<file path="config.mk">
export PLATFORM = ihp-sg13g2
export DESIGN_NAME = sonuc_bcd_cevirici
export DESIGN_NICKNAME = d
export VERILOG_FILES = /design/src/rtl/sonuc_bcd_cevirici.sv
export SDC_FILE = /design/constraint.sdc
export NUM_CORES = 1
export LEC_CHECK = 0
export BUFFER_PORTS_ARGS = -buffer_cell sg13g2_buf_2
export CORE_ASPECT_RATIO = 0.7
export CORE_MARGIN = 20
export CORE_UTILIZATION = 45
export DETAILED_ROUTE_END_ITERATION = 10
export PLACE_DENSITY = 0.72
export SETUP_SLACK_MARGIN = 0.1
export SKIP_CTS_REPAIR_TIMING = 1
export SLEW_MARGIN = 20
export SYNTH_ARGS = -nofsm -noshare
export SYNTH_HDL_FRONTEND = slang
export SYNTH_SLANG_ARGS = --single-unit
</file>
<file path="constraint.sdc">
create_clock -name clk -period 6.9 [get_ports clk]
set_clock_uncertainty 0.1 [all_clocks]
set_input_delay 0.345 -clock clk [delete_from_list [all_inputs] [get_ports clk]]
set_output_delay 0.345 -clock clk [all_outputs]
set_load 0.005 [all_outputs]
</file>
<file path="src/rtl/sonuc_bcd_cevirici.sv">
// sonuc_bcd_cevirici
// Sequential binary-to-BCD converter placed after the calculator top level.
// It captures one 64-bit result with its valid/overflow flags and converts it
// to 20 packed BCD digits using a shift-and-add-3 (double-dabble) engine.
// One result is converted at a time. Completion is marked by a one-cycle
// pulse on bitti.
//
// Ports
//   clk            rising-edge clock
//   rst            asynchronous, active-high reset
//   basla          start request, sampled only while mesgul = 0
//   sonuc_in       64-bit result word
//   gecerli_in     result-valid flag, captured with basla
//   tasma_in       overflow flag, captured with basla
//   mesgul         busy, from the accepting edge until completion
//   bitti          done pulse, exactly one cycle
//   bcd            20 packed BCD digits, digit k at [4k+3:4k]
//   isaret         1 = negative value (only when SIGNED_IN = 1)
//   basamak_sayisi significant digit count, 1..20
//   hata           captured result was invalid or overflowed
//
// State | meaning
// BOS      | idle, waiting for basla
// DONUSTUR | 64 add-3/shift iterations
// BITIR    | publish the outputs, pulse bitti

module sonuc_bcd_cevirici #(
    parameter bit SIGNED_IN = 1'b1
) (
    input  logic        clk,
    input  logic        rst,
    input  logic        basla,
    input  logic [63:0] sonuc_in,
    input  logic        gecerli_in,
    input  logic        tasma_in,
    output logic        mesgul,
    output logic        bitti,
    output logic [79:0] bcd,
    output logic        isaret,
    output logic [4:0]  basamak_sayisi,
    output logic        hata
);

    typedef enum logic [1:0] {
        BOS      = 2'd0,
        DONUSTUR = 2'd1,
        BITIR    = 2'd2
    } durum_t;

    durum_t      state_q, state_d;
    logic [63:0] mag_q, mag_d;
    logic [79:0] scratch_q, scratch_d;
    logic [5:0]  cnt_q, cnt_d;
    logic        sign_q, sign_d;
    logic        err_q, err_d;
    logic        mesgul_q, mesgul_d;
    logic        bitti_q, bitti_d;
    logic [79:0] bcd_q, bcd_d;
    logic        isaret_q, isaret_d;
    logic [4:0]  basamak_q, basamak_d;
    logic        hata_q, hata_d;

    logic [79:0] adj;

    // Add 3 to every nibble that is 5 or more, so that the following left
    // shift carries into the next decimal digit instead of leaving 10..15.
    function automatic logic [79:0] add3(input logic [79:0] v);
        logic [79:0] r;
        r = v;
        for (int k = 0; k < 20; k++) begin
            if (v[4*k +: 4] >= 4'd5) begin
                r[4*k +: 4] = v[4*k +: 4] + 4'd3;
            end
        end
        return r;
    endfunction

    // Position of the highest nonzero digit plus one; an all-zero value still
    // shows a single digit.
    function automatic logic [4:0] digit_count(input logic [79:0] v);
        logic [4:0] n;
        n = 5'd1;
        for (int k = 0; k < 20; k++) begin
            if (v[4*k +: 4] != 4'd0) begin
                n = 5'(k + 1);
            end
        end
        return n;
    endfunction

    assign adj = add3(scratch_q);

    always_comb begin
        state_d   = state_q;
        mag_d     = mag_q;
        scratch_d = scratch_q;
        cnt_d     = cnt_q;
        sign_d    = sign_q;
        err_d     = err_q;
        mesgul_d  = mesgul_q;
        bitti_d   = 1'b0;
        bcd_d     = bcd_q;
        isaret_d  = isaret_q;
        basamak_d = basamak_q;
        hata_d    = hata_q;

        case (state_q)
            BOS: begin
                if (basla) begin
                    mesgul_d  = 1'b1;
                    scratch_d = '0;
                    cnt_d     = 6'd63;
                    // Two's-complement negation in 64-bit unsigned arithmetic
                    // maps -2^63 onto 2^63, which still fits the magnitude.
                    if (SIGNED_IN && sonuc_in[63]) begin
                        mag_d  = ~sonuc_in + 64'd1;
                        sign_d = 1'b1;
                    end else begin
                        mag_d  = sonuc_in;
                        sign_d = 1'b0;
                    end
                    if (!gecerli_in || tasma_in) begin
                        err_d   = 1'b1;
                        state_d = BITIR;
                    end else begin
                        err_d   = 1'b0;
                        state_d = DONUSTUR;
                    end
                end
            end

            DONUSTUR: begin
                {scratch_d, mag_d} = {adj[78:0], mag_q, 1'b0};
                cnt_d              = cnt_q - 6'd1;
                if (cnt_q == 6'd0) begin
                    state_d = BITIR;
                end
            end

            BITIR: begin
                bitti_d  = 1'b1;
                mesgul_d = 1'b0;
                hata_d   = err_q;
                state_d  = BOS;
                if (err_q) begin
                    bcd_d     = '0;
                    isaret_d  = 1'b0;
                    basamak_d = 5'd1;
                end else begin
                    bcd_d     = scratch_q;
                    isaret_d  = sign_q;
                    basamak_d = digit_count(scratch_q);
                end
            end

            default: begin
                state_d  = BOS;
                mesgul_d = 1'b0;
            end
        endcase
    end

    always_ff @(posedge clk or posedge rst) begin
        if (rst) begin
            state_q   <= BOS;
            mag_q     <= '0;
            scratch_q <= '0;
            cnt_q     <= '0;
            sign_q    <= 1'b0;
            err_q     <= 1'b0;
            mesgul_q  <= 1'b0;
            bitti_q   <= 1'b0;
            bcd_q     <= '0;
            isaret_q  <= 1'b0;
            basamak_q <= 5'd1;
            hata_q    <= 1'b0;
        end else begin
            state_q   <= state_d;
            mag_q     <= mag_d;
            scratch_q <= scratch_d;
            cnt_q     <= cnt_d;
            sign_q    <= sign_d;
            err_q     <= err_d;
            mesgul_q  <= mesgul_d;
            bitti_q   <= bitti_d;
            bcd_q     <= bcd_d;
            isaret_q  <= isaret_d;
            basamak_q <= basamak_d;
            hata_q    <= hata_d;
        end
    end

    assign mesgul         = mesgul_q;
    assign bitti          = bitti_q;
    assign bcd            = bcd_q;
    assign isaret         = isaret_q;
    assign basamak_sayisi = basamak_q;
    assign hata           = hata_q;

endmodule

</file>
==> impl_metrics.toml, run 1 <==
[outcome]
run_status = "finished clean"

[detailed_routing]
drtPass1Iterations = 5
drt_wl_total_um = 49000
drcViolationCount = 0
detail_route.iter0.violations = 567
detail-route-antenna-nets = 0
dr_wl_metal4_um = 1100
drt-wirelength-per-cell_um = 27.8
wl_metal3_um = 24100
route.detailed.vias_per_inst = 6.48
vias = 11406
routedLengthmetal2_um = 23900

[cells_and_area]
most-common-layout-cells = "o21ai_1 (281), dfrbpq_1 (243), nand2_1 (228)"
most_common_cell_after_layout_fill_and_taps_aside = "o21ai_1"
post_route_cells_drive_above_1_share = 0.119
syn_to_final_growth_pct = 11.9
antenna_cell_count = 0
numnets_final = 1830
final-instance-count-excl-fill = 1761
num-fill-cells = 2998

[timing]
rsz0062_at_grt = "no"
final_min_period_over_clock_period = 0.334
setup_viols_final = 0
fmax_mhz = 434
slew_viol_final = 0
holdWs_ns = 0.178
tightestPinTransition_ns = 0.451
setup_total_negative_slack_ns = 0
timing.max_slew.rel_slack = 0.820
timing_hold_violations_final = 0
finalCriticalPeriod_ns = 2.30
fanout_violations = 0

[hold_path]
hold_depth = 3
hold_start = "sonuc_in[0]"
min-delay-path-class = "input pin to register"
hold_end = "mag_q[0]"

[clock_tree]
clk_pin_slew_worst_paths_ns = 0.03
clock_tree.root_cell = "buf_8"
tritoncts = "done"
buffer_levels_on_the_longest_clock_path = 3
worstSkewPairLatency_ns = 0.30
clock_net_sink_count = 243
cts-htree-levels = 3
numCtsBuffers = 40

[logic_synthesis]
synth_comb_area_leader = "simple AND/OR/NAND/NOR gates"
ys_dominant_reg_cell = "dfrbpq_1"
yosys.area_share.simple = 0.209
synth_cell_types = 35
ys.warnings.count = 1
synth_area_per_cell_um2 = 15.3
synth-seq-area-share = 0.495
synth_compound_area_frac = 0.180
synth.ff_latch_count = 243
netlist_area_mm2 = 0.0240
synth_fp_nets = 1642
synth_xor_xnor_area_share = 0.0471
netlist_instances = 1573
synth.mux.area_fraction = 0.00151

[job]
maxCapViolations = 0

[critical_path]
worstPathRequired_ns = 6.96
endpoint_kind = "register"
crit_fanout = 8
rr_startpoint = "state_q[0]"
worstSetupPathType = "register to register"
crit_arrival_ns = 2.37
critical_path.startpoint_type = "register"
r2r_cells = 12
critical_path.reg2reg.endpoint = "bcd[29]"
reg2reg_setup_slack_ns = 4.60

[global_routing]
grt.overflow.total = 0
number_of_antenna_violations_at_the_first_check_in_global_routing = 0
global_route_wire_length_before_repair_um = 77100
grtUsageTotal = 0.0855
first_global_vias = 11798
grt_start_max_net_pins = 9

[pwr]
total_power_w = 0.00418
vdd_drop_max_v = 0.00288
total_leakage_power_nw = 1730
power.density_mw_per_mm2 = 155

[die]
floorplan.tapcells = 0
die_height_um = 233
boundaryPins = 158
placement_rows = 50
floorplan.initialDensity = 0.461
die_area_mm2 = 0.0738
dieWidth_um = 316
core-area_mm2 = 0.0522

[place]
dp.cells = 1719
place.port_buffers = 157
post-dp-hpwl_um = 37800
place_congestion = 0.522
## synthesized netlist by cell type, types with 5 or more instances
cell	number	area (um2)
nor4_1	20	218
nand2b_1	97	880
buf_1	163	1180
or2_1	25	227
a22oi_1	47	510
o21ai_1	281	2550
inv_1	32	174
nand4_1	14	152
a21oi_1	80	726
nor2_1	96	697
buf_8	5	118
a21o_1	16	203
nand3_1	32	290
nand2_1	228	1650
dfrbpq_1	243	11900
xnor2_1	11	160
nor2b_1	6	54.4
a221oi_1	23	334
nor3_1	49	445
and2_1	5	45.4
xor2_1	67	973
## per-stage QoR
| stage | util | setup WS [ns] | instance area, um2 |
|---|---|---|---|
| after floorplan | - | 2.14 | 24000 |
| after global placement | 0.483 | 4.62 | 25200 |
| after detailed placement | 0.483 | 4.56 | 25200 |
| after CTS | 0.516 | 4.61 | 26900 |
| after global routing | 0.516 | 4.34 | 26900 |
| final | 0.516 | 4.60 | 26900 |
## worst max-delay path, stage by stage (launching register included)
cell,delay (ns)
dfrbpq_1,0.21
inv_1,0.13
nand2_1,0.16
buf_1,0.15
buf_1,0.15
buf_1,0.17
buf_1,0.16
buf_1,0.18
buf_1,0.16
buf_1,0.16
buf_1,0.18
buf_1,0.16
o21ai_1,0.10
## registers in the layout, summed over array words and instances (netlist names)
name and flops:
state_q 2, mag_q 64, hata 1, err_q 1
basamak_sayisi 5, bcd 80, isaret 1, bitti 1
cnt_q 6, sign_q 1, scratch_q 80, mesgul 1
## final cells by class
| class | instances | area (um2) | share of cell area |
|---|---|---|---|
| Clock buffer | 42 | 1710 | 0.0635 |
| Inverter | 32 | 174 | 0.00647 |
| Multi-Input combinational cell | 1123 | 10500 | 0.391 |
| Sequential cell | 243 | 11900 | 0.442 |
| Timing Repair Buffer | 321 | 2610 | 0.0971 |
## how the worst max path moves through the flow
stage          startpoint                 to  slack (ns)  cells past startpoint
2_1_floorplan         rst  basamak_sayisi[0]        2.14                      1
3_3_place_gp          rst      scratch_q[30]        4.62                      8
3_5_place_dp          rst      scratch_q[30]        4.56                      8
4_1_cts        state_q[0]            bcd[29]        4.61                     12
5_1_grt        state_q[0]            bcd[25]        4.34                     12
6_report       state_q[0]            bcd[29]        4.60                     12
## power breakdown
| group | internal (W) | switching [W] |
|---|---|---|
| logic | 0.000262 | 0.000424 |
| clock network | 0.000789 | 0.000415 |
| registers | 0.00220 | 0.0000809 |
## cell families after synthesis
family,Yosys count
flip-flops,243
AND/OR/NAND/NOR,596
multiplexers,2
buffers and inverters,207
XOR/XNOR,78
AO/OA/AOI/OAI,447
## metal layers
metal / GRT usage / share of wire / vias to the layer above
Metal2: 0.193 / 0.49 / 5281
Metal3: 0.152 / 0.49 / 221
Metal1: - / - / 5904
Metal5: 0 / 0 / -
Metal4: 0.000690 / 0.022 / 0
Power figures use the tool's default switching activity.
==> run 2: changes to the inputs <==
==> constraint.sdc (replaced) <==
create_clock -name clk -period 2.3 [get_ports clk]
set_clock_uncertainty 0.1 [all_clocks]
set_input_delay 0.115 -clock clk [delete_from_list [all_inputs] [get_ports clk]]
set_output_delay 0.115 -clock clk [all_outputs]
set_load 0.005 [all_outputs]
==> run 2 against run 1 <==
Against the previous run:
- core utilization is 1.5 points higher
- setup slack lost 4.3 ns
- first-iteration DRC count increased by 13%
- sequential share of layout area down 1.3 points
- clock power increased to 3.0 times the previous value
- total power grew to 3.0 times the previous value
- die area is the same
- final cell count rose by 3.0%
- clock-buffer cell count did not move
- combinational power increased to 3.1 times the previous value
==> impl_metrics.toml, run 2 (same netlist as run 1, synthesis figures left out) <==
[detailed_routing]
vias = 11765
dr_wl_metal4_um = 1390
drt_wl_total_um = 50400
routedLengthmetal2_um = 24600
detail_route.iter0.violations = 638
detail-route-antenna-nets = 0
drtPass1Iterations = 5
wl_metal3_um = 24400
drt-wirelength-per-cell_um = 27.8
route.detailed.vias_per_inst = 6.49
drcViolationCount = 0

[critical_path]
critical_path.slowest_cell = "dlygate4sd3_1"
worstSetupPathType = "input pin to register"
endpoint_kind = "register"
crit_chain = "dlygate4sd3_1 > buf_2 > nor4_1 > and3_1 > nand4_1 > buf_1 > o21ai_1 > xor2_1 > a22oi_1"
critPathMaxStageDelay_ns = 0.36
crit_arrival_ns = 2.03
crit_fanout = 6
worstPathRequired_ns = 2.37
critical_path.startpoint_type = "input pin"

[die]
dieWidth_um = 316
placement_rows = 50
boundaryPins = 158
core-area_mm2 = 0.0522
die_height_um = 233
floorplan.tapcells = 0
die_area_mm2 = 0.0738
floorplan.initialDensity = 0.461

[clock_tree]
numCtsBuffers = 40
tritoncts = "done"
buffer_levels_on_the_longest_clock_path = 3
clock_net_sink_count = 243
cts-htree-levels = 3
worstSkewPairLatency_ns = 0.30
clock_tree.root_cell = "buf_8"
clk_pin_slew_worst_paths_ns = 0.03

[timing]
tightestPinTransition_ns = 0.486
timing.max_slew.rel_slack = 0.806
setup_total_negative_slack_ns = 0
finalCriticalPeriod_ns = 1.96
rsz0062_at_grt = "no"
final_min_period_over_clock_period = 0.853
fmax_mhz = 510
timing_hold_violations_final = 0
setup_viols_final = 0
slew_viol_final = 0
fanout_violations = 0
holdWs_ns = 0.0178

[pwr]
power.share.clock = 0.287
p_comb_frac = 0.170
power.density_mw_per_mm2 = 456
netSwitchingFraction = 0.222
p_int_w = 0.00983
total_power_w = 0.0126
seq_power_share = 0.543
vdd_drop_max_v = 0.00920
total_leakage_power_nw = 1690
power.net_switching_w = 0.00281

[place]
post_dp_cell_area_mm2 = 0.0253
place_congestion = 0.528
place.port_buffers = 157
post-dp-hpwl_um = 38000

[global_routing]
global_route_wire_length_before_repair_um = 77200
grtUsageTotal = 0.0858
grt_start_max_net_pins = 9
grt.overflow.total = 0
first_global_vias = 11744
number_of_antenna_violations_at_the_first_check_in_global_routing = 0

[cells_and_area]
post_route_cells_drive_above_1_share = 0.121
antenna_cell_count = 0
syn_to_final_growth_pct = 15.3
finish.instance_area_mm2 = 0.0277
most_common_cell_after_layout_fill_and_taps_aside = "o21ai_1"
numnets_final = 1882
most-common-layout-cells = "o21ai_1 (281), dfrbpq_1 (243), nand2_1 (228)"

[hold_path]
min-delay-path-class = "input pin to register"

[outcome]
run_status = "finished clean"

[job]
maxCapViolations = 0
run 2: cell count changes in the layout (fill, tap and decap cells not counted):
cell / previous run / this run
buf_1: 164 / 165
inv_4: 0 / 1
buf_2: 157 / 164
dlygate4sd3_1: 0 / 43
inv_1: 32 / 31
buf_8: 9 / 10
run 2: metrics by stage:
step	util	cells	worst slack [ns]
6_report	0.531	1813	0.339
5_1_grt	0.531	1813	0.259
4_1_cts	0.518	1770	0.648
3_5_place_dp	0.485	1728	0.460
3_3_place_gp	0.485	1728	0.560
2_1_floorplan	-	1573	0.808
run 2: worst max-delay path: cells and delay by family:
family                    cells  cell delay [ns]
and+or+nand+nor               3             0.92
xor gates and xnor gates      1             0.14
buffers and inverters         3             0.66
AOI/OAI and AO/OA             2             0.19
run 2: routing by layer:
metal | part of all wire | track usage | vias to the layer above
Metal1 | - | - | 6011
Metal2 | 0.49 | 0.192 | 5476
Metal3 | 0.48 | 0.153 | 270
Metal4 | 0.028 | 0.00184 | 8
Metal5 | 0.00044 | 0 | -
run 2: final timing paths:
check | from | end | slack, ns | cells past startpoint
hold reg to reg | bcd[37] | bcd[37] | 0.18 | 2
setup reg to reg | state_q[1] | scratch_q[52] | 0.63 | 7
max in group asynchronous | rst | mag_q[2] | 1.31 | 5
hold / removal | sonuc_in[59] | mag_q[59] | 0.02 | 3
setup / recovery | sonuc_in[17] | mag_q[62] | 0.34 | 9
min in group asynchronous | rst | bcd[41] | 0.11 | 3
run 2: cell type report:
class	instances	area [um2]
multi-input combinational	1123	10500
timing repair buffer	373	3410
inverter	32	180
clock buffer	42	1710
sequential	243	11900
fill	2938	24400
run 2: power by group through the flow:
| stage | logic [W] | registers, W | clock network [W] |
|---|---|---|---|
| 4_1_cts | 0.00209 | 0.00687 | 0.00366 |
| 5_1_grt | 0.00237 | 0.00691 | 0.00381 |
| 3_3_place_gp | 0.00204 | 0.00690 | 0 |
| 6_report | 0.00215 | 0.00687 | 0.00363 |
| 2_1_floorplan | 0.00144 | 0.00681 | 0 |
| 3_5_place_dp | 0.00208 | 0.00691 | 0 |
==> run 3: changes to the inputs <==
--- a/config.mk
+++ b/config.mk
@@ -8,9 +8,9 @@
 export BUFFER_PORTS_ARGS = -buffer_cell sg13g2_buf_2
 export CORE_ASPECT_RATIO = 0.7
 export CORE_MARGIN = 20
-export CORE_UTILIZATION = 45
+export CORE_UTILIZATION = 50
 export DETAILED_ROUTE_END_ITERATION = 10
-export PLACE_DENSITY = 0.72
+export PLACE_DENSITY = 0.78
 export SETUP_SLACK_MARGIN = 0.1
 export SKIP_CTS_REPAIR_TIMING = 1
 export SLEW_MARGIN = 20
==> run 3 against run 2 <==
Against the previous run:
- die area fell by 8.5%
- flip-flop and latch count stayed put
- first-iteration DRC count up 21%
- largest power group unchanged
- hold slack worse by 0.015 ns
- via count decreased by 0.20%
==> impl_metrics.toml, run 3 (same netlist as run 1, synthesis figures left out) <==
[place]
place.port_buffers = 157
post-dp-hpwl_um = 37700
place_congestion = 0.543
dp.cells = 1729

[die]
boundaryPins = 158
floorplan.initialDensity = 0.517
die_height_um = 223
dieWidth_um = 302
placement_rows = 47
die_area_mm2 = 0.0675
floorplan.tapcells = 0
core-area_mm2 = 0.0465

[critical_path]
r2r_cells = 6
critPathMaxStageDelay_ns = 0.36
critical_path.reg2reg.endpoint = "mag_q[29]"
critical_path.startpoint_type = "input pin"
worstSetupPathType = "input pin to register"
endpoint_kind = "register"
critical_path.slowest_cell = "dlygate4sd3_1"
timing.critical_path.mode_cell = "nor4_1"
crit_fanout = 7
rr_startpoint = "state_q[1]"
crit_arrival_ns = 1.98
crit_chain = "dlygate4sd3_1 > buf_2 > nor4_1 > and3_1 > nand3_1 > buf_1 > nor2_1 > mux2_1 > nor4_1"
worstPathRequired_ns = 2.36
reg2reg_setup_slack_ns = 0.69

[pwr]
vdd_drop_max_v = 0.00923
power.density_mw_per_mm2 = 458
netSwitchingFraction = 0.222
p_comb_frac = 0.169
power.share.clock = 0.287
total_leakage_power_nw = 1350
p_int_w = 0.00982
seq_power_share = 0.544
power.net_switching_w = 0.00280

[detailed_routing]
drtPass1Iterations = 4
vias = 11742
detail_route.iter0.violations = 775
detail-route-antenna-nets = 0
drt_wl_total_um = 49200
drcViolationCount = 0
route.detailed.vias_per_inst = 6.51
drt-wirelength-per-cell_um = 27.3

[global_routing]
first_global_vias = 11697
number_of_antenna_violations_at_the_first_check_in_global_routing = 0
grt.overflow.total = 0
grtUsageTotal = 0.0922
grt_start_max_net_pins = 9
global_route_wire_length_before_repair_um = 76800

[cells_and_area]
most-common-layout-cells = "o21ai_1 (281), dfrbpq_1 (243), nand2_1 (228)"
antenna_cell_count = 0
most_common_cell_after_layout_fill_and_taps_aside = "o21ai_1"
post_route_cells_drive_above_1_share = 0.123
syn_to_final_growth_pct = 14.6
final-instance-count-excl-fill = 1804
numnets_final = 1873

[timing]
finalCriticalPeriod_ns = 1.92
timing_hold_violations_final = 0
setup_total_negative_slack_ns = 0
fanout_violations = 0
setup_viols_final = 0
tightestPinTransition_ns = 0.434
final_min_period_over_clock_period = 0.836
rsz0062_at_grt = "no"
fmax_mhz = 520
slew_viol_final = 0
timing.max_slew.rel_slack = 0.827

[clock_tree]
clock_net_sink_count = 243
cts-htree-levels = 3
buffer_levels_on_the_longest_clock_path = 3
numCtsBuffers = 40
clk_pin_slew_worst_paths_ns = 0.03
tritoncts = "done"
worstSkewPairLatency_ns = 0.29
clock_tree.root_cell = "buf_8"

[outcome]
run_status = "finished clean"

[job]
maxCapViolations = 0

[hold_path]
min-delay-path-class = "input pin to register"
hold_end = "mag_q[61]"
hold_depth = 4
hold_start = "sonuc_in[61]"
## run 3: worst max path at each step
stage                             from                 to  cells after the start
final                     sonuc_in[18]          mag_q[49]                      9
after global routing      sonuc_in[18]          mag_q[49]                      9
after CTS                   state_q[1]          mag_q[19]                      8
after detailed placement  sonuc_in[17]          mag_q[49]                      8
after global placement    sonuc_in[14]          mag_q[34]                      9
after floorplan                    rst  basamak_sayisi[0]                      1
## run 3: routing by layer
layer / global-route usage / routed length (um) / up-vias
Metal3: 0.160 / 23100 / 333
Metal5: 0 / 34 / -
Metal1: - / - / 5980
Metal4: 0.00112 / 1590 / 8
Metal2: 0.212 / 24500 / 5421
## run 3: power by group through the flow
stage,logic (W),clock network (W),registers (W)
6_report,0.00214,0.00362,0.00686
5_1_grt,0.00237,0.00380,0.00690
4_1_cts,0.00209,0.00365,0.00686
3_5_place_dp,0.00207,0,0.00691
3_3_place_gp,0.00203,0,0.00689
2_1_floorplan,0.00144,0,0.00681
## run 3: worst max-delay path, delay by kind of cell
family,cells,cell delay [ns]
mux,1,0.19
buf+inv,3,0.66
simple gates,5,1.02
## run 3: metrics by stage
stage / power (W) / instance area [um2] / util / hold slack (ns) / worst slack (ns)
3_3_place_gp: 0.00891 / 25300 / 0.544 / 0.173 / 0.599
2_1_floorplan: 0.00825 / 24100 / - / 0.126 / 0.808
3_5_place_dp: 0.00898 / 25300 / 0.544 / 0.175 / 0.521
5_1_grt: 0.0131 / 27600 / 0.593 / 0.000416 / 0.298
6_report: 0.0126 / 27600 / 0.593 / 0.00290 / 0.376
4_1_cts: 0.0126 / 27000 / 0.581 / -0.0635 / 0.694
## run 3: cell type report
type                            instances  area, um2
Clock buffer                           42       1710
Fill cell                            2446      18900
Multi-Input combinational cell       1123      10500
Timing Repair Buffer                  364       3250
Sequential cell                       243      11900
Inverter                               32        180
